[config.mk]
export PLATFORM = asap7
export DESIGN_NAME = apb_master
export DESIGN_NICKNAME = d
export VERILOG_FILES = /design/src/rtl/apb_pkg.sv /design/src/rtl/apb_master.sv
export SDC_FILE = /design/constraint.sdc
export NUM_CORES = 1
export LEC_CHECK = 0
export BUFFER_PORTS_ARGS = -buffer_cell BUFx2_ASAP7_75t_R
export CAP_MARGIN = 10
export CORE_MARGIN = 0.5
export CORE_UTILIZATION = 31
export CORNER = TC
export CTS_CLUSTER_SIZE = 14
export DETAILED_ROUTE_END_ITERATION = 8
export PLACE_DENSITY = 0.59
export SLEW_MARGIN = 10
export SYNTH_ARGS = -nofsm -noshare
export SYNTH_HDL_FRONTEND = slang
export SYNTH_SLANG_ARGS = --single-unit
export TNS_END_PERCENT = 10
[constraint.sdc]
# times in ps, capacitances in fF
create_clock -name clk -period 330 [get_ports clk]
set_input_delay 66 -clock clk [delete_from_list [all_inputs] [get_ports clk]]
set_output_delay 66 -clock clk [all_outputs]
set_load 1 [all_outputs]
[src/rtl/apb_pkg.sv]
// Shared APB definitions: requester state encoding and the default bus widths
// used by the APB requester and the GPIO/UART slaves.
package apb_pkg;

  typedef enum logic [1:0] {
    IDLE   = 2'b00,
    SETUP  = 2'b01,
    ACCESS = 2'b10
  } apb_state_e;

  localparam int APB_ADDR_W = 5;
  localparam int APB_DATA_W = 32;

endpackage

[src/rtl/apb_master.sv]
// APB3 requester: one command at a time, IDLE->SETUP->ACCESS, single-cycle response.
// Optional ACCESS timeout is built only when APB_TIMEOUT_EN is defined.
module apb_master
  import apb_pkg::*;
#(
  parameter int ADDR_W         = APB_ADDR_W,
  parameter int DATA_W         = APB_DATA_W,
  parameter int TIMEOUT_CYCLES = 16
) (
  input  logic              clk,
  input  logic              Reset,
  input  logic              cmd_valid,
  output logic              cmd_ready,
  input  logic              cmd_write,
  input  logic [ADDR_W-1:0] cmd_addr,
  input  logic [DATA_W-1:0] cmd_wdata,
  output logic              rsp_valid,
  output logic [DATA_W-1:0] rsp_rdata,
  output logic              rsp_err,
  output logic              Psel,
  output logic              penable,
  output logic              pwrite,
  output logic [ADDR_W-1:0] paddr,
  output logic [DATA_W-1:0] pwdata,
  input  logic [DATA_W-1:0] prdata,
  input  logic              pready
);

  apb_state_e        r_state;
  apb_state_e        w_next;
  logic              w_hs;
  logic              w_done;
  logic              w_abort;
  logic              w_cmd_ready;
  logic              w_psel;
  logic              w_penable;
  logic              r_pwrite;
  logic [ADDR_W-1:0] r_paddr;
  logic [DATA_W-1:0] r_pwdata;
  logic              r_rsp_valid;
  logic [DATA_W-1:0] r_rsp_rdata;

  assign w_hs   = cmd_valid && w_cmd_ready;
  assign w_done = (r_state == ACCESS) && pready;

`ifdef APB_TIMEOUT_EN
  localparam int              CNT_W    = $clog2(TIMEOUT_CYCLES + 1);
  localparam logic [CNT_W-1:0] CNT_LAST = CNT_W'(TIMEOUT_CYCLES - 1);

  logic [CNT_W-1:0] r_cnt;
  logic             r_rsp_err;

  // Counts completed ACCESS cycles; cleared in SETUP so it is zero on ACCESS entry.
  always_ff @(posedge clk or posedge Reset) begin
    if (Reset) begin
      r_cnt <= '0;
    end else if (r_state == SETUP) begin
      r_cnt <= '0;
    end else if (r_state == ACCESS) begin
      r_cnt <= r_cnt + 1'b1;
    end
  end

  // A ready slave in the limit cycle still completes normally.
  assign w_abort = (r_state == ACCESS) && !pready && (r_cnt == CNT_LAST);

  always_ff @(posedge clk or posedge Reset) begin
    if (Reset) begin
      r_rsp_err <= 1'b0;
    end else begin
      r_rsp_err <= w_abort;
    end
  end

  assign rsp_err = r_rsp_err;
`else
  assign w_abort = 1'b0;
  assign rsp_err = 1'b0;

  // TIMEOUT_CYCLES only shapes the timeout build; keep it referenced here.
  if (TIMEOUT_CYCLES < 1) begin : g_timeout_unused
  end
`endif

  always_ff @(posedge clk or posedge Reset) begin
    if (Reset) begin
      r_state <= IDLE;
    end else begin
      r_state <= w_next;
    end
  end

  always_comb begin
    w_next = r_state;
    unique case (r_state)
      IDLE:    if (w_hs) w_next = SETUP;
      SETUP:   w_next = ACCESS;
      ACCESS:  if (w_done || w_abort) w_next = IDLE;
      default: w_next = IDLE;
    endcase
  end

  // cmd_ready is gated by Reset because the async reset parks the FSM in IDLE.
  always_comb begin
    w_cmd_ready = 1'b0;
    w_psel      = 1'b0;
    w_penable   = 1'b0;
    unique case (r_state)
      IDLE:   w_cmd_ready = !Reset;
      SETUP:  w_psel      = 1'b1;
      ACCESS: begin
        w_psel    = 1'b1;
        w_penable = 1'b1;
      end
      default: ;
    endcase
  end

  always_ff @(posedge clk or posedge Reset) begin
    if (Reset) begin
      r_pwrite <= 1'b0;
      r_paddr  <= '0;
      r_pwdata <= '0;
    end else if (w_hs) begin
      r_pwrite <= cmd_write;
      r_paddr  <= cmd_addr;
      r_pwdata <= cmd_wdata;
    end
  end

  always_ff @(posedge clk or posedge Reset) begin
    if (Reset) begin
      r_rsp_valid <= 1'b0;
      r_rsp_rdata <= '0;
    end else begin
      r_rsp_valid <= w_done || w_abort;
      if (w_done) begin
        r_rsp_rdata <= r_pwrite ? '0 : prdata;
      end else if (w_abort) begin
        r_rsp_rdata <= '0;
      end
    end
  end

  assign cmd_ready = w_cmd_ready;
  assign Psel      = w_psel;
  assign penable   = w_penable;
  assign pwrite    = r_pwrite;
  assign paddr     = r_paddr;
  assign pwdata    = r_pwdata;
  assign rsp_valid = r_rsp_valid;
  assign rsp_rdata = r_rsp_rdata;

endmodule

[asap7_excerpts/config.mk]
# Excerpt of asap7/config.mk
# A value set with ?= is a default, which the design's own settings replace.
export DONT_USE_CELLS          = *x1p*_ASAP7* *xp*_ASAP7*
export DONT_USE_CELLS          += SDF* ICG*
export IO_PLACER_H             ?= M4
export IO_PLACER_V             ?= M5
export MIN_ROUTING_LAYER       ?= M2
export MIN_CLK_ROUTING_LAYER   ?= M4
export MAX_ROUTING_LAYER       ?= M7
[asap7_excerpts/tech.lef]
# Excerpt of asap7/lef/asap7_tech_1x_201209.lef
LAYER M2
  TYPE ROUTING ;
  DIRECTION HORIZONTAL ;
  WIDTH 0.018 ;
  PITCH 0.045 0.036 ;
END M2
LAYER M3
  TYPE ROUTING ;
  DIRECTION VERTICAL ;
  PITCH 0.036 ;
  WIDTH 0.018 ;
END M3
LAYER M4
  TYPE ROUTING ;
  DIRECTION HORIZONTAL ;
  PITCH 0.048 ;
  WIDTH 0.024 ;
END M4
LAYER M5
  TYPE ROUTING ;
  DIRECTION VERTICAL ;
  PITCH 0.048 ;
  WIDTH 0.024 ;
END M5
LAYER M6
  TYPE ROUTING ;
  DIRECTION HORIZONTAL ;
  PITCH 0.064 ;
  WIDTH 0.032 ;
END M6
LAYER M7
  TYPE ROUTING ;
  DIRECTION VERTICAL ;
  PITCH 0.064 ;
  WIDTH 0.032 ;
  TYPE ROUTING ;
  DIRECTION VERTICAL ;
END M7
# Excerpt of asap7/lef/asap7sc7p5t_28_R_1x_220121a.lef
SITE asap7sc7p5t
  CLASS CORE ;
  SIZE 0.054 BY 0.270 ;
END asap7sc7p5t
[asap7_excerpts/setRC.tcl]
# Excerpt of asap7/setRC.tcl
# kohm/um and fF/um, for estimates until the routed wires are extracted.
set_layer_rc -layer M2 -resistance 4.62311E-02 -capacitance 1.84542E-01
set_layer_rc -layer M3 -resistance 3.63251E-02 -capacitance 1.53955E-01
set_layer_rc -layer M4 -resistance 2.03083E-02 -capacitance 1.89434E-01
set_layer_rc -layer M5 -resistance 1.93005E-02 -capacitance 1.71593E-01
set_layer_rc -layer M6 -resistance 1.18619E-02 -capacitance 1.76146E-01
set_layer_rc -layer M7 -resistance 1.25311E-02 -capacitance 1.47030E-01
set_wire_rc -signal -resistance 3.23151E-02 -capacitance 1.73323E-01
set_wire_rc -clock -resistance 5.13971E-02 -capacitance 1.44549E-01
[asap7_excerpts/cells.lib]
/* An excerpt, not the whole library; the values are those that the flow read. It holds, for a
   selection of cell families, the type with the most instances after synthesis of the first run.
   Some cells of the worst setup path after synthesis of the first run are included. Some of that
   path's arcs have their delay table, in full. Units and nominal conditions, the same in each file,
   are given once. Other cells, attributes and tables are omitted. */
/* asap7/lib/NLDM/asap7sc7p5t_AO_RVT_TT_nldm_211120.lib.gz */
library (asap7sc7p5t_AO_RVT_TT_nldm_211120) {
  delay_model : table_lookup;
  capacitive_load_unit (1,ff);
  leakage_power_unit : "1pW";
  time_unit : "1ps";
  voltage_unit : "1V";
  nom_temperature : 25;
  nom_voltage : 0.7;
  operating_conditions (PVT_0P7V_25C) {
    process : 1;
    temperature : 25;
    voltage : 0.7;
  }
  cell (AO21x1_ASAP7_75t_R) {
    area : 0.08748;
    leakage_power () {
      value : 121.333;
    }
    pin (Y) {
      direction : output;
      function : "(A1 * A2) + (B)";
    }
    pin (A1) {
      direction : input;
      capacitance : 0.556025;
    }
    pin (A2) {
      direction : input;
      capacitance : 0.57002;
    }
    pin (B) {
      direction : input;
      capacitance : 0.570737;
    }
  }
}
/* asap7/lib/NLDM/asap7sc7p5t_INVBUF_RVT_TT_nldm_220122.lib.gz */
library (asap7sc7p5t_INVBUF_RVT_TT_nldm_211120) {
  lu_table_template (delay_template_7x7_x1) {
    variable_1 : input_net_transition;
    variable_2 : total_output_net_capacitance;
  }
  cell (BUFx12f_ASAP7_75t_R) {
    area : 0.26244;
    pin (Y) {
      direction : output;
      function : "A";
      timing () {
        related_pin : "A";
        timing_sense : positive_unate;
        timing_type : combinational;
        cell_rise (delay_template_7x7_x1) {
          index_1 ("5, 10, 20, 40, 80, 160, 320");
          index_2 ("5.76, 11.52, 23.04, 46.08, 92.16, 184.32, 368.64");
          values ( \
            "15.1862, 17.7752, 22.2719, 30.6077, 46.8387, 79.0733, 143.455", \
            "16.961, 19.547, 24.0485, 32.4115, 48.6556, 80.9249, 145.258", \
            "20.194, 22.7676, 27.2723, 35.6106, 51.8465, 84.1, 148.491", \
            "25.062, 27.7024, 32.2982, 40.6709, 56.8764, 89.1262, 153.534", \
            "31.7529, 34.5034, 39.1339, 47.5545, 63.868, 96.2138, 160.479", \
            "40.5799, 43.5814, 48.4611, 56.9025, 73.1442, 105.411, 169.9", \
            "51.7309, 55.1891, 60.4784, 69.1332, 85.4139, 117.54, 181.874" \
          );
        }
      }
    }
    pin (A) {
      direction : input;
      capacitance : 2.34288;
    }
  }
  cell (INVx1_ASAP7_75t_R) {
    area : 0.04374;
    leakage_power () {
      value : 51.1588;
    }
    pin (Y) {
      direction : output;
      function : "!A";
    }
    pin (A) {
      direction : input;
      capacitance : 0.619928;
    }
  }
  cell (INVx3_ASAP7_75t_R) {
    area : 0.0729;
    pin (Y) {
      direction : output;
      function : "!A";
      timing () {
        related_pin : "A";
        timing_sense : negative_unate;
        timing_type : combinational;
        cell_rise (delay_template_7x7_x1) {
          index_1 ("5, 10, 20, 40, 80, 160, 320");
          index_2 ("1.44, 2.88, 5.76, 11.52, 23.04, 46.08, 92.16");
          values ( \
            "5.67439, 7.67368, 11.4875, 19.1466, 34.3457, 64.7798, 125.608", \
            "7.34111, 9.49277, 13.3293, 20.9663, 36.239, 66.6244, 127.381", \
            "9.74644, 12.6132, 17.0909, 24.6852, 39.9343, 70.3694, 131.102", \
            "12.9711, 17.0825, 23.2044, 32.3012, 47.6313, 77.7937, 138.528", \
            "17.4145, 23.0968, 31.5099, 44.1466, 62.6598, 93.1157, 153.597", \
            "23.4806, 31.1677, 43.0006, 60.4669, 86.3194, 123.729, 184.515", \
            "31.9777, 42.3692, 58.5089, 82.7628, 118.345, 170.344, 244.917" \
          );
        }
      }
    }
    pin (A) {
      direction : input;
      capacitance : 1.76686;
    }
  }
}
/* asap7/lib/NLDM/asap7sc7p5t_OA_RVT_TT_nldm_211120.lib.gz */
library (asap7sc7p5t_OA_RVT_TT_nldm_211120) {
  cell (OA21x2_ASAP7_75t_R) {
    area : 0.10206;
    leakage_power () {
      value : 177.822;
    }
    pin (Y) {
      direction : output;
      function : "(A1 * B) + (A2 * B)";
    }
    pin (A1) {
      direction : input;
      capacitance : 0.554684;
    }
    pin (A2) {
      direction : input;
      capacitance : 0.584891;
    }
    pin (B) {
      direction : input;
      capacitance : 0.572654;
    }
  }
}
/* asap7/lib/NLDM/asap7sc7p5t_SEQ_RVT_TT_nldm_220123.lib */
library (asap7sc7p5t_SEQ_RVT_TT_nldm_220123) {
  cell (DFFASRHQNx1_ASAP7_75t_R) {
    area : 0.37908;
    leakage_power () {
      value : 288.555;
    }
    pin (QN) {
      direction : output;
      function : "IQN";
    }
    pin (CLK) {
      direction : input;
      capacitance : 0.462899;
    }
    pin (D) {
      direction : input;
      capacitance : 0.561679;
    }
    pin (RESETN) {
      direction : input;
      capacitance : 0.73979;
    }
    pin (SETN) {
      direction : input;
      capacitance : 1.07945;
    }
    ff (IQN,IQNN) {
      clear : "!SETN";
      clocked_on : "CLK";
      next_state : "!D";
      preset : "!RESETN";
    }
  }
}
/* asap7/lib/NLDM/asap7sc7p5t_SIMPLE_RVT_TT_nldm_211120.lib.gz */
library (asap7sc7p5t_SIMPLE_RVT_TT_nldm_211120) {
  cell (OR4x1_ASAP7_75t_R) {
    area : 0.10206;
    leakage_power () {
      value : 88.8269;
    }
    pin (Y) {
      direction : output;
      function : "(A) + (B) + (C) + (D)";
    }
    pin (A) {
      direction : input;
      capacitance : 0.596175;
    }
    pin (B) {
      direction : input;
      capacitance : 0.551855;
    }
    pin (C) {
      direction : input;
      capacitance : 0.547777;
    }
    pin (D) {
      direction : input;
      capacitance : 0.567232;
    }
  }
}
After elaboration in Yosys (flattened, before gate mapping)
Index checks and enable logic that the tools add are counted.

Word-level logic and storage cells: 24. Register bits: 73. Output and inout bits: 75.

Reductions and logical operators: 6. Muxes and demuxes: 8. Equality and inequality tests: 4.

Operators with widths (number): 32-bit 2-to-1 mux (2); 2-bit case mux with 3 select lines (1); 2-bit 2-to-1 mux (2); 2-bit inequality test (second input constant) (2); 1-bit 2-to-1 mux (3); 2-bit by 1-bit equality test with 1-bit output (second input constant) (1); 2-bit equality test (second input constant) (1); 1-bit logical AND (2); 2-bit zero test (1); 2-bit AND reduction (1); 2-bit OR reduction (1); 1-bit zero test (1).

Depth between registers and ports, before layout
Gate-level depths: netlist of the first run.

Depth in word-level cells: 5. Gate-level depth with buffers: 6.

Least setup slack after synthesis of the first run
OpenSTA, ideal clock, no wires.

Kind: in2reg. From: input Reset. To: register r_paddr[0], in the netlist paddr[0]. Setup slack: 49.4 ps. Stages: 5. Arrival time: 261.8 ps. Path through: INVx3 AND4x1 BUFx6f BUFx12f OA21x2.

Longest elaborated chain between the ends: 3.

Ends and longest elaborated chain: start: declaration (RTL line apb_master.sv:11) `input logic Reset,`; 1-bit zero test (no source line); 1-bit 2-to-1 mux (RTL line apb_master.sv:108) `unique case (r_state)`; 1-bit logical AND (RTL line apb_master.sv:43) `assign w_hs = cmd_valid && w_cmd_ready;`; end signal: assignment (RTL line apb_master.sv:126) `r_paddr <= cmd_addr;`; end: declaration (RTL line apb_master.sv:38) `logic [ADDR_W-1:0] r_paddr;`.

No other way between the ends. A chain may end at the register's enable or synchronous reset.

Final worst setup path of the first run
From: register r_state[1]. To: output Psel.

Longest elaborated chain between the ends: 3. Elaborated cells on any way between the ends: 4.

Ends and longest elaborated chain: start: declaration (RTL line apb_master.sv:29) `apb_state_e r_state;`; start signal: assignment (RTL line apb_master.sv:89) `r_state <= w_next;`; 2-bit equality test / 2-bit by 1-bit equality test with 1-bit output (equally long branches) (RTL line apb_master.sv:108); 2-bit OR reduction (no source line) *; 1-bit 2-to-1 mux * (RTL line apb_master.sv:108); end: declaration (RTL line apb_master.sv:20) `output logic Psel,`.

Every way passes the cells marked *; elsewhere a longest branch is shown, timed or not.

Use of the excerpt's cells after synthesis of the first run
Instances and area: INVx1 (number 75, area 3.280 sq um); DFFASRHQNx1 (number 73, area 27.673 sq um); OA21x2 (number 38, area 3.878 sq um); OR4x1 (number 38, area 3.878 sq um); AO21x1 (number 33, area 2.887 sq um); BUFx12f (number 2, area 0.525 sq um); INVx3 (number 1, area 0.073 sq um); other types (13) (number 73, area 7.115 sq um); total (number 333, area 49.310 sq um).

Slew, load and delay along the worst setup path after synthesis of the first run
OpenSTA, ideal clock, no wires.

Kind: in2reg. Input arrival: 66.0 ps.

Arcs: INVx3 (pins A to Y, edge in and out fall to rise, slew at the input 0.0 ps, fanout 74, output load 54.55 fF, cell delay 74.1 ps, arrival at the output 140.1 ps); AND4x1 (pins C to Y, edge in and out rise to rise, slew at the input 161.9 ps, fanout 3, output load 2.27 fF, cell delay 57.2 ps, arrival at the output 197.3 ps); BUFx6f (pins A to Y, edge in and out rise to rise, slew at the input 30.2 ps, fanout 10, output load 7.60 fF, cell delay 26.1 ps, arrival at the output 223.4 ps); BUFx12f (pins A to Y, edge in and out rise to rise, slew at the input 15.9 ps, fanout 10, output load 5.82 fF, cell delay 18.9 ps, arrival at the output 242.3 ps); OA21x2 (pins A2 to Y, edge in and out rise to rise, slew at the input 9.5 ps, fanout 1, output load 0.56 fF, cell delay 19.6 ps, arrival at the output 261.8 ps).

Arrival time: 261.8 ps. Data required time: 311.2 ps. Setup slack: 49.4 ps.

==> results of run 1 <==
==> critical path, delay by kind of cell, from the launching register on <==
family	cells	cell delay, ps
AND/OR/NAND/NOR	2	48
flip-flops	1	81
buffers and inverters	2	40
==> cell type report <==
type	count	share of cell area [%]
Sequential cell	73	42.2
Tap cell	92	4.09
Timing Repair Buffer	160	18.3
Multi-Input combinational cell	148	23.0
Tie cell	74	4.94
Inverter	77	5.21
Clock buffer	14	2.27
==> cells in the final DEF, fill, tap and decap left out, drive strengths merged, types with 2 or more instances in the layout <==
cell and count:
AND2 2, OA21 38, TIEHI 73, AO21 33, AND5 32, INV 77, DFFASRHQN 73, BUF 174
OR4 38
==> per-stage QoR <==
stage / instances / area [um^2] / hold WS (ps) / utilization, %
6_report: 638 / 65.5 / 42.3 / 42.1
3_3_place_gp: 622 / 63.8 / 69.7 / 41.0
5_1_grt: 638 / 65.5 / 36.2 / 42.1
2_1_floorplan: 405 / 52.5 / 71.7 / -
3_5_place_dp: 622 / 63.8 / 70.1 / 41.0
4_1_cts: 636 / 65.3 / 39.5 / 42.0
==> state kept, by name (all words and copies together), names as in the netlist <==
| signal | flops |
|---|---|
| r_state | 2 |
| pwdata | 32 |
| paddr | 5 |
| rsp_rdata | 32 |
| rsp_valid | 1 |
| pwrite | 1 |
==> layer usage <==
metal | vias to the layer above | track usage (%) | routed length, um
M1 | 1480 | - | -
M2 | 2193 | 17.7 | 438
M3 | 307 | 14.3 | 532
M4 | 68 | 3.20 | 148
M5 | 0 | 3.31 | 51
M6 | 0 | 0 | 0
M7 | - | 0 | 0
==> how the worst max path moves through the flow <==
stage / start / to / slack, ps / depth (start not counted)
2_1_floorplan: Reset / paddr[0] / 49 / 5
3_3_place_gp: Reset / cmd_ready / 62 / 4
3_5_place_dp: Reset / cmd_ready / 64 / 4
4_1_cts: r_state[0] / Psel / 8 / 3
5_1_grt: r_state[1] / Psel / 20 / 4
6_report: r_state[1] / Psel / 33 / 4
==> timing repair <==
action,in CTS,in global routing
setup endpoints to repair,0,1
hold buffers,0,0
setup buffers,0,2
==> cells by family after synthesis <==
group | after synthesis | synth area share, %
simple gates | 77 | 16.8
buf+inv | 110 | 13.2
flops | 73 | 56.1
compound gates | 71 | 13.7
other cells | 2 | 0.177
==> where the power goes <==
group | total (uW) | leakage (uW) | internal (uW) | switching [uW]
Combinational | 298 | 0.0292 | 149 | 149
Sequential | 346 | 0.0126 | 325 | 21.2
Clock | 161 | 0.00176 | 78.0 | 82.8
==> run_results.csv, run 1 <==
group,metric,value,unit
floorplan,io_pins,149,
setup_path,cpMaxStageDelayCell,"DFFASRHQNx1",
job,cap_viol_max_count,0,
setup_path,ff2ff_path_depth,4,
setup_path,max_stage_delay,81,ps
sta,min_period_over_period,90.0,%
floorplan,die_area,185,um^2
synthesis,yosysMostFrequentCell,"INVx1",
synthesis,async_flop_share,100,%
sta,fin_crit,297,ps
setup_path,setup.worst_path.end_class,"primary output",
worst_hold_path,min_to,"rsp_rdata[6]",
layout,drive_above_1_share,39.9,%
setup_path,critPathKind,"reg2out",
detailed_routing,drtPass1Iterations,3,
sta,max_freq,3370,MHz
floorplan,core-area,156,um^2
worst_hold_path,whs_path_depth,3,
sta,finalHoldViolCount,0,
placed_design,portBuffers,147,
cts,path_clk_slew,21,ps
global_routing,grt_overflow,0,
cts,clk_latency,62,ps
cts,cts_buffers,9,
placed_design,dp_hpwl,799,um
layout,regArea,27.7,um^2
layout,syn_to_final_growth,32.9,%
global_routing,grt_use_total,7.78,%
setup_path,rrSetupSlack,90,ps
synthesis,ys_seq_area_share,56.1,%
synthesis,avgSynthCellArea,0.148,um^2
setup_path,critical_path_required,264,ps
layout,multi_input_area,15.1,um^2
cts,clock_path_buffers,2,
setup_path,worstReg2RegStart,"r_state[1]",
synthesis,yosys_most_used_dff,"DFFASRHQNx1",
synthesis,syn_inst,333,
synthesis,ys_ff_latch,73,
synthesis,ys_top_cells_by_area,"DFFASRHQNx1, OA21x2, OR4x1",
setup_path,crit_arrival,231,ps
setup_path,path_cells,"INVx1 -> AND2x2 -> OR2x2 -> BUFx2",
power_and_ir_drop,vdd_ir_drop_max,2.41,mV
global_routing,grt_pass1_wl,1.79,mm
synthesis,yosysWarnings,1,
cts,clock_sinks,73,
worst_hold_path,min_path_type,"in2reg",
sta,max_slew_margin,63.9,%
synthesis,yosysTopAreaCellShare,56.1,%
layout,fill_cells,833,
detailed_routing,finalWirelength,1.17,mm
detailed_routing,drt_first_iter_violations,110,
layout,nNetsFinal,617,
cts,h-tree-depth,3,
synthesis,synth_cell_types,20,
placed_design,place_congestion,0.573,
setup_path,regToRegEndpoint,"pwdata[1]",
detailed_routing,num_vias,4048,
global_routing,grt_max_degree,74,
floorplan,die_h,13.6,um
floorplan,rows,46,
detailed_routing,drc,0,
power_and_ir_drop,power_leakage,0.0435,uW
sta,rsz0062_at_grt,"no",
cts,cts_tree,"done",
setup_path,crit_path_max_fanout,5,
power_and_ir_drop,power_density,12300,mW/mm^2
sta,fin_skew,3.58,ps
floorplan,initial_core_util,31.7,%
sta,finalWorstSetupSlack,32.9,ps
detailed_routing,drt-vias-per-instance,6.34,
synthesis,syn_area,49.3,um^2
power_and_ir_drop,p_total,805,uW
sta,report.final.slew_viol_count,0,
layout,diodes,0,
placed_design,pre_cts_slack,64.3,ps
detailed_routing,ant_nets,0,
floorplan,fp.dieW,13.6,um
setup_path,worstSetupStartpointType,"flip-flop",
sta,setup-violations-final,0,
cts,cts_resized,0,
global_routing,grt_pass1_vias,3718,
sta,fin_setup_tns,0,ps
synthesis,synth_common_cells,"INVx1, DFFASRHQNx1, OA21x2, OR4x1, AO21x1",
cts,clockRootBuffer,"BUFx4",
detailed_routing,wire_per_inst,1.84,um
worst_hold_path,min_from,"prdata[6]",
sta,worst_slew_pin_slew,116,ps
synthesis,synth.largest_area_cell,"DFFASRHQNx1",
run_status,status,"complete, no violations",
(Power assumes the default switching activity.)
==> run 2: changes to the inputs <==
PLACE_DENSITY = default   (was 0.59)
==> run 2 against run 1 <==
Maximum frequency is 2.8% lower. Register-to-register slack worse by 14 ps. Via count is 0.54% higher. First-iteration DRC count is 22% higher. Flip-flop and latch count stayed put. Combinational power hardly changed. Power is 3.1% higher. Critical path depth is 1 lower. Global-route usage is 0.14 points higher. Critical path type unchanged. Largest power group unchanged.
==> run_results.csv, run 2 (same netlist as run 1, synthesis figures left out) <==
group,metric,value,unit
layout,fin_cells,638,
sta,max_freq,3270,MHz
cts,cts_tree,"done",
detailed_routing,num_vias,4070,
placed_design,portBuffers,147,
cts,clock_path_buffers,2,
global_routing,grt_use_total,7.92,%
setup_path,worstSetupStartpointType,"flip-flop",
power_and_ir_drop,vdd_ir_drop_max,2.91,mV
placed_design,dp.cells,622,
setup_path,crit_arrival,240,ps
cts,cts_buffers,9,
floorplan,fp.dieW,13.6,um
cts,cts_resized,0,
layout,most-common-layout-cells,"BUFx2, INVx1, DFFASRHQNx1, TIEHIx1",
setup_path,critical_path_required,264,ps
cts,clk_latency,63,ps
layout,drive_above_1_share,39.9,%
sta,fin_setup_tns,0,ps
floorplan,core-area,156,um^2
worst_hold_path,min_path_type,"in2reg",
detailed_routing,ant_nets,0,
floorplan,initial_core_util,31.7,%
placed_design,dp_hpwl,799,um
global_routing,grt_pass1_vias,3852,
detailed_routing,wire_per_inst,1.83,um
sta,setup-violations-final,0,
layout,diodes,0,
floorplan,io_pins,149,
placed_design,pre_cts_slack,53.7,ps
layout,syn_to_final_growth,33.1,%
floorplan,die_h,13.6,um
cts,postCtsSetupBuffers,0,
cts,clockRootBuffer,"BUFx4",
run_status,status,"complete, no violations",
setup_path,crit_path_max_fanout,8,
setup_path,crit_family,"flip-flops",
sta,finalWorstSetupSlack,24.4,ps
detailed_routing,drt-vias-per-instance,6.38,
sta,fin_skew,4.12,ps
placed_design,place_congestion,0.566,
global_routing,grt_max_degree,74,
layout,regArea,27.7,um^2
job,cap_viol_max_count,0,
cts,path_clk_slew,23,ps
layout,multi_input_area,15.1,um^2
sta,finalHoldViolCount,0,
setup_path,setup.worst_path.end_class,"primary output",
sta,report.final.slew_viol_count,0,
sta,min_period_over_period,92.6,%
setup_path,cpMaxStageDelayCell,"DFFASRHQNx1",
detailed_routing,drtPass1Iterations,3,
setup_path,critPathBufInv,1,
floorplan,rows,46,
setup_path,path_cells,"AND2x2 -> OR2x2 -> BUFx2",
detailed_routing,finalWirelength,1.17,mm
global_routing,grt_pass1_wl,1.83,mm
global_routing,grt_overflow,0,
detailed_routing,drt_first_iter_violations,134,
sta,worst_slew_pin_slew,214,ps
setup_path,max_stage_delay,92,ps
sta,rsz0062_at_grt,"no",
sta,fin_crit,306,ps
layout,fill_cells,784,
cts,ctsHoldBuffers,0,
power_and_ir_drop,power_density,12700,mW/mm^2
detailed_routing,drc,0,
setup_path,critPathKind,"reg2out",
layout,mostFrequentLayoutCell,"BUFx2",
power_and_ir_drop,p_total,830,uW
sta,max_slew_margin,33.0,%
cts,clock_sinks,73,
cts,h-tree-depth,3,
power_and_ir_drop,power_leakage,0.0434,uW
floorplan,die_area,185,um^2
layout,nNetsFinal,615,
-- run 2: final cells by class --
type | instances | area share, %
tie | 74 | 4.93
inverter | 77 | 5.20
clock buffer | 15 | 2.73
clock inverter | 1 | 0.111
multi-input combinational | 148 | 23.0
tap | 92 | 4.09
sequential | 73 | 42.2
timing repair buffer | 158 | 17.8
-- run 2: routing by layer --
metal / vias to the layer above / track usage [%] / wire length, um
M7: - / 0 / 0
M4: 72 / 3.77 / 152
M1: 1478 / - / -
M2: 2206 / 17.7 / 441
M3: 314 / 14.6 / 527
M5: 0 / 3.22 / 49
M6: 0 / 0 / 0
-- run 2: final timing paths --
path | startpoint | depth (start not counted) | end | slack [ps]
min | pready | 3 | r_state[1] | 34
max | r_state[0] | 3 | Psel | 24
max in group asynchronous | Reset | 3 | rsp_rdata[13] | 179
max reg2reg | r_state[0] | 4 | pwdata[0] | 76
min reg2reg | rsp_rdata[24] | 2 | rsp_rdata[24] | 70
min in group asynchronous | Reset | 3 | pwdata[10] | 97
-- run 2: stage by stage --
step           hold WS, ps  instance area [um^2]  util, %
2_1_floorplan         71.7                  52.5        -
3_3_place_gp          69.6                  63.7     41.0
3_5_place_dp          69.8                  63.7     41.0
4_1_cts               30.4                  65.6     42.2
5_1_grt               29.0                  65.6     42.2
6_report              33.8                  65.6     42.2
-- run 2: report_power, final --
| group | switching (uW) | internal (uW) |
|---|---|---|
| Combinational | 149 | 147 |
| Clock | 87.3 | 98.8 |
| Sequential | 22.4 | 325 |
-- run 2: worst register-to-register path, delay by kind of cell (launching register included) --
kind,cells,stage delay (ps)
simple gates,2,69
compound gates,1,22
flops,1,92
buf+inv,1,54
==> run 3: changes to the inputs <==
SKIP_LAST_GASP = 1   (was default)
clock period = 265 ps   (was 330 ps; I/O delays follow)
==> run 3 against run 2 <==
The run now ends with negative setup slack unresolved. Highest routed layer unchanged. Largest cell class unchanged. Cell area is 1.6% higher. Worst hold slack worse by 6.0 ps. Wire length grew 0.26%. Die area unchanged. Count of clock-buffer cells in the layout rose by 1. Register-to-register slack got worse by 63 ps. Clock skew shrank 0.13 ps. Sequential power rose by 24%. Critical path depth increased by 1. Critical endpoint unchanged.
==> run_results.csv, run 3 (same netlist as run 1, synthesis figures left out) <==
group,metric,value,unit
setup_path,critPathKind,"reg2out",
floorplan,die_h,13.6,um
setup_path,worstSetupStartpointType,"flip-flop",
setup_path,critPathLaunch,"r_state[1]",
layout,diodes,0,
floorplan,core-area,156,um^2
power_and_ir_drop,power_density,15900,mW/mm^2
placed_design,portBuffers,147,
sta,fin_skew,3.99,ps
placed_design,dp_hpwl,808,um
detailed_routing,finalWirelength,1.17,mm
sta,worst_slew_pin_slew,218,ps
layout,multi_input_area,15.1,um^2
sta,report.final.slew_viol_count,0,
cts,cts_tree,"done",
floorplan,die_area,185,um^2
setup_path,critical_path_required,212,ps
sta,max_slew_margin,31.9,%
setup_path,setup.worst_path.end_class,"primary output",
global_routing,grt_overflow,0,
layout,drive_above_1_share,40.6,%
sta,hold_ws,27.8,ps
worst_hold_path,min_from,"prdata[7]",
cts,clock_path_buffers,2,
detailed_routing,drtPass1Iterations,4,
detailed_routing,drc,0,
setup_path,max_stage_delay,75,ps
worst_hold_path,whs_path_depth,3,
sta,fin_crit,274,ps
sta,setup-violations-final,3,
detailed_routing,wire_per_inst,1.82,um
detailed_routing,num_vias,4083,
cts,path_clk_slew,22,ps
layout,nNetsFinal,621,
layout,most-common-layout-cells,"BUFx2, INVx1, DFFASRHQNx1, TIEHIx1",
placed_design,dp.cells,624,
global_routing,grt_use_total,7.88,%
setup_path,worstReg2RegStart,"r_state[0]",
detailed_routing,drt_first_iter_violations,135,
run_status,violations,"negative setup slack",
detailed_routing,ant_nets,0,
setup_path,path_cells,"INVx1 -> AND2x2 -> OR2x2 -> BUFx3",
layout,fill_cells,829,
job,cap_viol_max_count,0,
cts,cts_buffers,9,
floorplan,fp.dieW,13.6,um
setup_path,crit_path_max_fanout,5,
setup_path,ff2ff_path_depth,6,
setup_path,crit_arrival,221,ps
sta,min_period_over_period,104,%
layout,mostFrequentLayoutCell,"BUFx2",
detailed_routing,drt-m2-wl,458,um
setup_path,cpMaxStageDelayCell,"DFFASRHQNx1",
power_and_ir_drop,vdd_ir_drop_max,2.73,mV
cts,clockRootBuffer,"BUFx4",
global_routing,grt_max_degree,74,
sta,finalHoldViolCount,0,
detailed_routing,drt-vias-per-instance,6.34,
cts,h-tree-depth,3,
sta,finalWorstSetupSlack,-9.37,ps
placed_design,place_congestion,0.580,
global_routing,grt_pass1_wl,1.82,mm
floorplan,initial_core_util,31.7,%
floorplan,io_pins,149,
worst_hold_path,min_path_type,"in2reg",
global_routing,grt_pass1_vias,3793,
layout,syn_to_final_growth,35.2,%
layout,regArea,27.7,um^2
run_status,status,"finished with violations",
sta,max_freq,3640,MHz
sta,rsz0062_at_grt,"yes",
cts,clock_sinks,73,
detailed_routing,wl_m4,162,um
power_and_ir_drop,power_leakage,0.0453,uW
detailed_routing,wl_m3,505,um
layout,fin_cells,644,
cts,clk_latency,63,ps
floorplan,rows,46,
## run 3: metrics by stage
step	cell area, um^2	utilization [%]	TNS [ps]	worst slack [ps]	total power [uW]
floorplan	52.5	-	0	19.3	676
global placement	64.3	41.3	0	25.0	813
detailed placement	64.3	41.3	0	21.2	814
CTS	66.5	42.7	-28.8	-21.6	1060
global route	66.7	42.9	-56.5	-19.4	1100
finish	66.7	42.9	-17.9	-9.37	1060
## run 3: report_power, final
| group | total (uW) | internal, uW | switching [uW] |
|---|---|---|---|
| clock | 250 | 140 | 109 |
| combinational | 378 | 190 | 188 |
| sequential | 431 | 405 | 26.2 |
## run 3: routing by layer
layer	share of wire, %	track usage (%)
M7	0	0
M6	0	0
M5	3.9	3.17
M4	14	3.55
M3	43	13.7
M2	39	18.8
## run 3: cell type report
| class | count | share of cell area [%] |
|---|---|---|
| well taps | 92 | 4.02 |
| tie cells | 74 | 4.85 |
| multi-input cells | 148 | 22.6 |
| flip-flops and latches | 73 | 41.5 |
| inverters | 77 | 5.14 |
| repair buffers | 164 | 18.8 |
| clock buffers | 16 | 3.04 |
## run 3: worst paths after layout
check,end,slack [ps]
max in group asynchronous,rsp_rdata[15],138
hold / removal,rsp_rdata[7],28
setup reg to reg,pwdata[22],14
min in group asynchronous,r_state[1],69
hold reg to reg,rsp_rdata[3],70
setup / recovery,Psel,-9
## run 3: timing repair
action                     4_1_cts  5_1_grt
hold buffers                     0        0
setup buffers                    2        2
cloned                           0        0
gates resized for setup          0        1
pin swaps                        1        1
setup endpoints to repair        4        4
## run 3: worst max-delay path, delay by kind of cell, from the launching register on
kind | cells | cell delay, ps
flip-flops | 1 | 75
AND/OR/NAND/NOR | 2 | 47
buffers and inverters | 2 | 36
